===== config.mk =====
export PLATFORM = ihp-sg13g2
export DESIGN_NAME = sel_sequencer
export DESIGN_NICKNAME = d
export VERILOG_FILES = /design/src/rtl/sel_sequencer.sv
export SDC_FILE = /design/constraint.sdc
export NUM_CORES = 1
export LEC_CHECK = 0
export BUFFER_PORTS_ARGS = -buffer_cell sg13g2_buf_2
export CORE_UTILIZATION = 45
export CTS_BUF_LIST = sg13g2_buf_4 sg13g2_buf_8
export CTS_CLUSTER_DIAMETER = 80
export DETAILED_ROUTE_END_ITERATION = 10
export MAX_ROUTING_LAYER = Metal4
export PLACE_DENSITY_LB_ADDON = 0.12
export SYNTH_ARGS = -nofsm -noshare
export SYNTH_HDL_FRONTEND = slang
export SYNTH_SLANG_ARGS = --single-unit

===== constraint.sdc =====
create_clock -name clk -period 1.9 [get_ports clk]
set_input_delay 0.095 -clock clk [delete_from_list [all_inputs] [get_ports clk]]
set_output_delay 0.095 -clock clk [all_outputs]
set_load 0.01 [all_outputs]

===== src/rtl/sel_sequencer.sv =====
// sel_sequencer: debounced pushbutton / auto-step driver for a 4:1 selector select code
// Ports:
//   clk        rising-edge system clock
//   rst_n      asynchronous active-low reset (synchronous release expected)
//   btn_raw    raw bouncy pushbutton, active-high, asynchronous
//   auto_en    1 = step automatically every AUTO_PERIOD cycles
//   dir        step direction: 0 = up, 1 = down
//   sel        select code, wraps modulo 2**SEL_W
//   sel_chg    one-cycle strobe after each step
//   btn_level  debounced button level
//   onehot     one-hot LED view of sel
module sel_sequencer #(
   parameter int DEB_CYCLES  = 20,
   parameter int AUTO_PERIOD = 50_000_000,
   parameter int SEL_W       = 2
) (
   input  logic                  clk,
   input  logic                  rst_n,
   input  logic                  btn_raw,
   input  logic                  auto_en,
   input  logic                  dir,
   output logic [SEL_W-1:0]      sel,
   output logic                  sel_chg,
   output logic                  btn_level,
   output logic [2**SEL_W-1:0]   onehot
);
   localparam int DW = $clog2(DEB_CYCLES);
   localparam int AW = $clog2(AUTO_PERIOD);
   localparam int N  = 2**SEL_W;
   logic          s1, btn_s;
   logic [DW-1:0] deb_cnt, deb_nxt;
   logic [AW-1:0] tmr, tmr_nxt;
   logic [SEL_W-1:0] sel_nxt;
   logic          deb_done, press, tick, step;
   always_comb begin
      deb_done = (btn_s != btn_level) && (deb_cnt == DW'(DEB_CYCLES - 1));
      deb_nxt  = (btn_s == btn_level || deb_done) ? '0 : deb_cnt + DW'(1);
      // press event coincides with the edge where btn_level rises
      press    = deb_done && !btn_level;
      tick     = auto_en && (tmr == AW'(AUTO_PERIOD - 1));
      step     = press || tick;
      // a press in auto mode restarts the period; coincident press+tick is one step
      tmr_nxt  = (!auto_en || step) ? '0 : tmr + AW'(1);
      sel_nxt  = step ? (dir ? sel - SEL_W'(1) : sel + SEL_W'(1)) : sel;
   end
   always_ff @(posedge clk or negedge rst_n) begin
      if (!rst_n) begin
         s1        <= 1'b0;
         btn_s     <= 1'b0;
         deb_cnt   <= '0;
         btn_level <= 1'b0;
         tmr       <= '0;
         sel       <= '0;
         sel_chg   <= 1'b0;
         onehot    <= N'(1);
      end else begin
         s1        <= btn_raw;
         btn_s     <= s1;
         deb_cnt   <= deb_nxt;
         btn_level <= btn_level ^ deb_done;
         tmr       <= tmr_nxt;
         sel       <= sel_nxt;
         sel_chg   <= step;
         onehot    <= N'(1) << sel_nxt;
      end
   end
endmodule


==> results of run 1 <==
-- per-layer routing --
layer,routed length [um],global-route usage [%],vias to the layer above
Metal5,0,-,-
Metal4,25,0.0305,0
Metal3,2230,7.87,8
Metal2,2900,13.1,591
Metal1,-,-,723
-- Yosys cell counts --
master	instances	share of area [%]
mux2_1	5	2.5
nand2_1	12	2.4
or3_1	1	0.35
nor4_2	2	1.2
buf_4	2	0.81
nand3_1	11	2.8
nor4_1	3	0.91
and3_1	1	0.35
nor2b_1	4	1.0
buf_1	1	0.20
nor2_1	33	6.7
o21ai_1	3	0.76
a21oi_1	1	0.25
nor2_2	3	0.91
xor2_1	20	8.1
dfrbpq_1	41	56
and4_1	3	1.2
inv_1	8	1.2
buf_8	2	1.3
nand4_1	8	2.4
nand2b_1	2	0.51
and2_1	5	1.3
or2_1	1	0.25
nor3_1	4	1.0
xnor2_1	14	5.7
-- cells by family after synthesis --
logic type	count (synthesis)	synth area share, %
simple gates	93	23.3
buf+inv	13	3.54
mux	5	2.53
xor+xnor	34	13.7
compound gates	4	1.01
flops	41	55.9
-- worst paths after layout --
kind | slack (ns) | cells after the start | endpoint
min reg2reg | 0.19 | 0 | btn_s
max in group asynchronous | 1.28 | 3 | deb_cnt[4]
max | 0.38 | 6 | tmr[15]
min | 0.08 | 1 | tmr[16]
max reg2reg | 0.38 | 6 | tmr[15]
min in group clk | 0.14 | 4 | sel[1]
-- worst reg2reg max path, stage by stage, from the launching register on --
cell      delay, ns
dfrbpq_1       0.23
nand4_1        0.16
buf_1          0.19
nor4_2         0.41
nand4_1        0.22
xor2_1         0.14
nor2_2         0.05
-- placed cells by master (no fill, tap or decap), drive strengths merged --
cell / n
a21oi: 1
and2: 5
and3: 1
and4: 3
buf: 31
dfrbpq: 41
dlygate4sd3: 1
inv: 15
mux2: 5
nand2: 12
nand2b: 2
nand3: 11
nand4: 8
nor2: 36
nor2b: 4
nor3: 4
nor4: 5
o21ai: 3
or2: 1
or3: 1
xnor2: 14
xor2: 20
-- where the power goes --
group          total (mW)  internal, mW  switching, mW
registers            1.18          1.18        0.00768
clock network       0.391         0.185          0.206
logic              0.0378        0.0137         0.0240
total                1.61          1.37          0.237
-- state kept, by name (all words and copies together), names as in the netlist --
| signal | flops |
|---|---|
| sel_chg | 1 |
| s1 | 1 |
| onehot | 4 |
| deb_cnt | 5 |
| btn_level | 1 |
| sel | 2 |
| tmr | 26 |
| btn_s | 1 |
-- per-stage QoR --
stage	utilization [%]	total power, mW	setup WS, ns
6_report	50.2	1.61	0.384
5_1_grt	50.2	1.66	0.232
4_1_cts	50.2	1.62	0.375
3_5_place_dp	47.8	1.24	0.385
3_3_place_gp	47.8	1.23	0.472
2_1_floorplan	-	1.22	0.741
-- area by class of cell --
| class | instances | area, um2 |
|---|---|---|
| clock inverter | 7 | 38.1 |
| multi-input combinational | 136 | 1460 |
| sequential | 41 | 2010 |
| clock buffer | 9 | 131 |
| timing repair buffer | 23 | 198 |
| inverter | 8 | 43.5 |
| fill | 442 | 3840 |
-- timing repair --
action	4_1_cts	5_1_grt
hold buffers	1	0
hold endpoints to repair	1	0
resized for setup	0	0
==> impl_metrics.json, run 1 <==
{
  "place_area_mm2": 0.00369,
  "timing.rr.start": "tmr[1]",
  "critPathTopFamily": "simple AND/OR/NAND/NOR gates",
  "drt-initial-drc-count": 31,
  "die_area_mm2": 0.0155,
  "critical_path_class": "flop to flop",
  "ys_warn_count": 1,
  "relSlewSlack_pct": 82.8,
  "drv_slew": 0,
  "dp_hpwl_um": 3780,
  "hold_ws_ns": 0.0790,
  "synthCells": 190,
  "clkLatencyLatePin_ns": 0.23,
  "crit_start": "tmr[1]",
  "path_clk_slew_ns": 0.05,
  "diodes": 0,
  "drv_fanout": 0,
  "min_period_ns": 1.52,
  "vias": 1322,
  "rows": 23,
  "core-area_mm2": 0.00772,
  "clock.fmax_mhz": 659,
  "cp_cell_sequence": "nand4_1 > buf_1 > nor4_2 > nand4_1 > xor2_1 > nor2_2",
  "routed_wl_um": 5150,
  "seq_area_frac_synth_pct": 55.9,
  "drt.antenna.violating_nets": 0,
  "overflow": 0,
  "post-cts-setup-buffer-count": 0,
  "wl_per_cell_um": 23.0,
  "syn_area_mm2": 0.00359,
  "drc": 0,
  "nets": 224,
  "status": "finished clean",
  "place_inst": 207,
  "grt_pass1_wl_um": 8650,
  "peakVddDrop_v": 0.00191,
  "grt_max_degree": 9,
  "path_max_fanout": 8,
  "critPathSlowestCell": "nor4_2",
  "num_io_pins": 13,
  "tns_ns": 0,
  "tap_cells": 0,
  "numPortBuffers": 12,
  "antenna_found_initial": 0,
  "die_h_um": 124,
  "stdcell_count": 224,
  "skew_ns": 0.00575,
  "avgSynthCellArea_um2": 18.9,
  "area_growth_pct": 7.88,
  "syn_nets": 195,
  "p_per_area_mw_per_mm2": 416,
  "start_util_pct": 46.5,
  "endpoint_kind": "flop",
  "crit_top_cell": "nand4_1",
  "rsz0062_at_grt": "no",
  "hold_viol_final": 0,
  "start_kind": "flop",
  "gp_congestion": 0.560,
  "numCtsBuffers": 9,
  "slowest_delay_ns": 0.41,
  "worstPathArrival_ns": 1.63,
  "fin_area_mm2": 0.00388,
  "setup_violations": 0,
  "hold_class": "input port to async pin",
  "h-tree-depth": 3,
  "synth_cell_type_count": 25,
  "cap_viol_max_count": 0,
  "required_ns": 2.01,
  "cts_tree": "done",
  "cts_root_buf": "buf_4",
  "drive_above_1_share_pct": 11.6,
  "clock_sinks": 41,
  "first_global_vias": 1446,
  "min_period_over_period_pct": 79.8,
  "groute.usage.overall_pct": 7.09,
  "die_w_um": 124,
  "clockBufferDepth": 2,
  "p_leak_nw": 254,
  "worst_pin_slew_ns": 0.432,
  "ys_ff_latch": 41,
  "crit_buf_inv": 1,
  "drtPass1Iterations": 4,
  "via_per_inst": 5.90
}
(Power assumes the default switching activity.)
==> inputs of run 2 (changes only) <==
--- a/config.mk
+++ b/config.mk
@@ -5,6 +5,7 @@
 export SDC_FILE = /design/constraint.sdc
 export NUM_CORES = 1
 export LEC_CHECK = 0
+export ABC_AREA = 1
 export BUFFER_PORTS_ARGS = -buffer_cell sg13g2_buf_2
 export CORE_UTILIZATION = 45
 export CTS_BUF_LIST = sg13g2_buf_4 sg13g2_buf_8
==> constraint.sdc (replaced) <==
create_clock -name clk -period 1.35 [get_ports clk]
set_input_delay 0.0675 -clock clk [delete_from_list [all_inputs] [get_ports clk]]
set_output_delay 0.0675 -clock clk [all_outputs]
set_load 0.01 [all_outputs]
==> run 2 against run 1 <==
Compared with the run above:
- the run now ends with setup timing unresolved
- wire length increased by 2.4%
- non-clock buffer count is 47 higher
- synthesized area is 11% lower
- die area fell by 7.7%
- clock power rose by 39%
- critical path type unchanged
- largest cell class unchanged
==> impl_metrics.json, run 2 <==
{
  "gp_congestion": 0.580,
  "start_kind": "flop",
  "stdcell_count": 271,
  "cap_viol_max_count": 0,
  "diodes": 0,
  "drt-initial-drc-count": 63,
  "metal4_length_um": 126,
  "groute.usage.overall_pct": 7.70,
  "numPortBuffers": 12,
  "p_leak_nw": 182,
  "core-area_mm2": 0.00667,
  "vias": 1434,
  "synthTopCellsByCount": "dfrbpq_1, nor2_1, inv_1",
  "routed_wl_um": 5280,
  "overflow": 0,
  "clockBufferDepth": 2,
  "synth.area.top_cells": "dfrbpq_1, nor2_1, nor3_1, inv_1, nand2_1",
  "place_area_mm2": 0.00362,
  "tap_cells": 0,
  "required_ns": 1.47,
  "worst_pin_slew_ns": 0.239,
  "cts_tree": "done",
  "grt_pass1_wl_um": 8680,
  "clkLatencyLatePin_ns": 0.23,
  "final_common_cell": "buf_1",
  "yosysMostFrequentCell": "dfrbpq_1",
  "endpoint_kind": "flop",
  "metal2Wirelength_um": 3090,
  "clock.fmax_mhz": 631,
  "metal3_length_um": 2060,
  "place_inst": 238,
  "cts_root_buf": "buf_4",
  "numCtsBuffers": 9,
  "largestRegisters": "tmr: 26 flops, deb_cnt: 5 flops, onehot: 4 flops",
  "path_clk_slew_ns": 0.05,
  "drv_slew": 0,
  "synthCells": 187,
  "h-tree-depth": 3,
  "post-synth-top-area-fraction_pct": 62.6,
  "place_worst_setup_slack_ns": -0.204,
  "grt_max_degree": 9,
  "synth_top_flop_cell": "dfrbpq_1",
  "rows": 21,
  "yosys.area.top_type": "dfrbpq_1",
  "die_w_um": 119,
  "antenna_found_initial": 0,
  "start_util_pct": 48.1,
  "wl_per_cell_um": 19.5,
  "first_global_vias": 1507,
  "peakVddDrop_v": 0.00423,
  "hold_viol_final": 0,
  "drv_fanout": 0,
  "skew_ns": 0.00516,
  "rsz0062_at_grt": "yes",
  "fin_area_mm2": 0.00410,
  "min_period_ns": 1.58,
  "setup_violations": 31,
  "min_period_over_period_pct": 117,
  "synth_cell_type_count": 21,
  "via_per_inst": 5.29,
  "avgSynthCellArea_um2": 17.2,
  "tns_ns": -2.32,
  "hold_class": "flop to flop",
  "drtPass1Iterations": 4,
  "clock_sinks": 41,
  "largest_reg_flops": 26,
  "num_io_pins": 13,
  "nets": 271,
  "syn_area_mm2": 0.00321,
  "drive_above_1_share_pct": 25.5,
  "path_max_fanout": 3,
  "seq_area_frac_synth_pct": 62.6,
  "p_per_area_mw_per_mm2": 554,
  "ys_ff_latch": 41,
  "worstPathArrival_ns": 1.70,
  "ys_warn_count": 1,
  "worst_slack_ns": -0.234,
  "die_h_um": 119,
  "drc": 0,
  "largest_register": "tmr",
  "final_cell_mix": "buf_1, dfrbpq_1, nor2_1, inv_1",
  "status": "finished, violations left",
  "drt.antenna.violating_nets": 0,
  "critical_path_class": "flop to flop",
  "area_growth_pct": 27.8,
  "syn_nets": 192,
  "relSlewSlack_pct": 90.5,
  "violations": "setup timing",
  "die_area_mm2": 0.0143,
  "dp_hpwl_um": 3670
}
## run 2: stage by stage
| step | utilization (%) | total power, mW | hold slack (ns) |
|---|---|---|---|
| after floorplan | - | 1.69 | 0.0997 |
| after global placement | 54.3 | 1.73 | 0.160 |
| after detailed placement | 54.3 | 1.73 | 0.159 |
| after CTS | 58.5 | 2.27 | 0.175 |
| after global routing | 61.5 | 2.36 | 0.204 |
| final | 61.5 | 2.27 | 0.196 |
## run 2: metal layers
layer / track usage [%] / share of wire (%)
Metal5: - / 0
Metal2: 14.5 / 59
Metal3: 8.33 / 39
Metal4: 0.0666 / 2.4
## run 2: kinds of logic after synthesis
| family | Yosys count | synth area share (%) |
|---|---|---|
| xor+xnor | 4 | 1.81 |
| simple gates | 104 | 28.2 |
| compound gates | 7 | 2.09 |
| flops | 41 | 62.6 |
| buf+inv | 31 | 5.37 |
## run 2: path summary, 6_finish.rpt
path                       startpoint          to  slack (ns)  depth (start not counted)
setup reg to reg               tmr[1]     tmr[21]       -0.23                         12
min in group asynchronous       rst_n     tmr[25]        0.21                          2
max in group asynchronous       rst_n  deb_cnt[3]        0.81                          3
hold / removal                     s1       btn_s        0.20                          0
setup / recovery               tmr[1]     tmr[21]       -0.23                         12
hold reg to reg                    s1       btn_s        0.20                          0
## run 2: layout make-up
| type | count | area, um2 |
|---|---|---|
| fill | 341 | 2570 |
| clock buffer | 9 | 131 |
| sequential | 41 | 2010 |
| inverter | 29 | 176 |
| multi-input combinational | 115 | 1130 |
| timing repair buffer | 70 | 613 |
| clock inverter | 7 | 38.1 |
## run 2: what timing repair did
| action | CTS | global route |
|---|---|---|
| pin swaps | 3 | 4 |
| endpoints found under the setup margin | 30 | 32 |
| hold buffers | 1 | 0 |
| setup buffers | 10 | 8 |
| hold endpoints to repair | 1 | 0 |
| gates resized for setup | 10 | 31 |
## run 2: power breakdown
part	internal (mW)	total, mW	switching, mW
combinational	0.0341	0.0784	0.0443
clock	0.260	0.543	0.283
sequential	1.65	1.65	0.00631
## run 2: critical path, cell delays in order (launching register included)
cell	delay (ns)
dfrbpq_1	0.19
nand2_2	0.06
nor3_2	0.09
nand4_1	0.17
nor3_2	0.12
nand4_1	0.15
nor3_2	0.11
nand4_1	0.17
buf_2	0.13
buf_1	0.08
nor2b_2	0.09
buf_1	0.09
nor3_1	0.03
==> inputs of run 3 (changes only) <==
--- a/config.mk
+++ b/config.mk
@@ -8,7 +8,7 @@
 export ABC_AREA = 1
 export BUFFER_PORTS_ARGS = -buffer_cell sg13g2_buf_2
 export CORE_UTILIZATION = 45
-export CTS_BUF_LIST = sg13g2_buf_4 sg13g2_buf_8
+export CTS_BUF_LIST = sg13g2_buf_4
 export CTS_CLUSTER_DIAMETER = 80
 export DETAILED_ROUTE_END_ITERATION = 10
 export MAX_ROUTING_LAYER = Metal4
==> constraint.sdc (replaced) <==
create_clock -name clk -period 1.9 [get_ports clk]
set_input_delay 0.095 -clock clk [delete_from_list [all_inputs] [get_ports clk]]
set_output_delay 0.095 -clock clk [all_outputs]
set_load 0.01 [all_outputs]
==> run 3 against run 2 <==
Compared with the run above:
- the flow now finishes without violations
- utilization shrank 7.3 points
- total power shrank 30%
- sequential power shrank 29%
- sequential share of layout area grew 6.6 points
- critical path type unchanged
- critical endpoint is now tmr[25]
- largest power group unchanged
- highest routed layer unchanged
==> impl_metrics.json, run 3 (synthesis results as in run 2) <==
{
  "drv_fanout": 0,
  "grt_max_degree": 9,
  "groute.usage.overall_pct": 7.14,
  "die_area_mm2": 0.0143,
  "largest_reg_flops": 26,
  "total_power_mw": 1.60,
  "antenna_found_initial": 0,
  "cts_root_buf": "buf_4",
  "gp_congestion": 0.586,
  "cap_viol_max_count": 0,
  "p_per_area_mw_per_mm2": 443,
  "relSlewSlack_pct": 87.3,
  "overflow": 0,
  "path_max_fanout": 4,
  "start_util_pct": 48.1,
  "hold_viol_final": 0,
  "path_clk_slew_ns": 0.05,
  "place_worst_setup_slack_ns": 0.101,
  "drc": 0,
  "drt.antenna.violating_nets": 0,
  "top_layer": "Metal4",
  "multiInputGateArea_mm2": 0.00103,
  "skew_ns": 0.00421,
  "start_kind": "flop",
  "metal4_length_um": 54,
  "final_common_cell": "dfrbpq_1",
  "worstPathArrival_ns": 1.94,
  "h-tree-depth": 3,
  "min_period_over_period_pct": 96.0,
  "nets": 230,
  "core-area_mm2": 0.00667,
  "clkLatencyLatePin_ns": 0.23,
  "clock_sinks": 41,
  "diodes": 0,
  "p_leak_nw": 206,
  "final_cell_mix": "dfrbpq_1, inv_1, nor2_1, nor3_1, nand2_1",
  "drive_above_1_share_pct": 13.9,
  "worst_slack_ns": 0.0754,
  "metal2Wirelength_um": 2760,
  "routed_wl_um": 4800,
  "area_growth_pct": 12.5,
  "largest_register": "tmr",
  "vias": 1311,
  "die_w_um": 119,
  "critical_path_class": "flop to flop",
  "hold_class": "input port to async pin",
  "num_io_pins": 13,
  "grt_pass1_wl_um": 8010,
  "cts_tree": "done",
  "dp_hpwl_um": 3540,
  "drv_slew": 0,
  "drtPass1Iterations": 4,
  "die_h_um": 119,
  "metal3_length_um": 1980,
  "tap_cells": 0,
  "worstRegToRegCells": 11,
  "drt-initial-drc-count": 67,
  "numCtsBuffers": 9,
  "wl_per_cell_um": 20.8,
  "via_per_inst": 5.70,
  "required_ns": 2.01,
  "first_global_vias": 1394,
  "fill_cells": 364,
  "min_period_ns": 1.82,
  "numPortBuffers": 12,
  "worst_pin_slew_ns": 0.317,
  "clockBufferDepth": 2,
  "largestRegisters": "tmr: 26 flops, deb_cnt: 5 flops, onehot: 4 flops",
  "setup_violations": 0,
  "rsz0062_at_grt": "yes",
  "clock.fmax_mhz": 548,
  "endpoint_kind": "flop",
  "rows": 21,
  "regArea_mm2": 0.00201,
  "peakVddDrop_v": 0.00213,
  "status": "finished clean"
}
-- run 3: area by class of cell --
class                      count  area share, %
clock buffer                   9           3.62
clock inverter                 7           1.05
inverter                      29           4.37
multi-input combinational    115           28.6
sequential                    41           55.7
timing repair buffer          29           6.68
-- run 3: per-layer routing --
layer,GRT usage [%],up-vias
Metal1,-,708
Metal2,13.5,587
Metal3,7.70,16
Metal4,0,0
Metal5,-,-
-- run 3: power breakdown --
group / internal, mW / total, mW / switching (mW)
registers: 1.17 / 1.17 / 0.00503
logic: 0.0139 / 0.0404 / 0.0265
clock network: 0.185 / 0.385 / 0.200
-- run 3: repair_timing --
item | CTS | global route
hold buffers | 1 | 0
gates resized for setup | 0 | 3
setup endpoints to repair | 0 | 7
endpoints found under the hold margin | 1 | 0
setup buffers | 0 | 7
-- run 3: critical path, cell delays in order, from the launching register on --
cell and delay (ns):
dfrbpq_2 0.20, nand2_2 0.07, nor3_2 0.14, nand4_1 0.19
nor3_2 0.14, nand4_1 0.21, nor3_2 0.15, nand4_1 0.20
nor3_2 0.20, nand2_2 0.10, nand2b_2 0.03, nor2b_2 0.09
-- run 3: worst paths after layout --
check	startpoint	to	slack, ns
worst min-delay path	rst_n	onehot[0]	0.1
worst min register to register	s1	btn_s	0.20
max in group asynchronous	rst_n	tmr[17]	1.25
worst max-delay path	tmr[0]	tmr[25]	0.08
min in group clk	auto_en	tmr[25]	0.15
worst max register to register	tmr[0]	tmr[25]	0.08
-- run 3: per-stage QoR --
stage | utilization (%) | hold slack (ns) | instance area, um2 | TNS, ns | std cells
after floorplan | - | 0.127 | 3210 | 0 | 187
after global placement | 50.5 | 0.184 | 3370 | 0 | 206
after detailed placement | 50.5 | 0.189 | 3370 | 0 | 206
after CTS | 53.3 | 0.0910 | 3550 | 0 | 223
after global routing | 54.2 | 0.0737 | 3610 | -0.213 | 230
final | 54.2 | 0.0982 | 3610 | 0 | 230
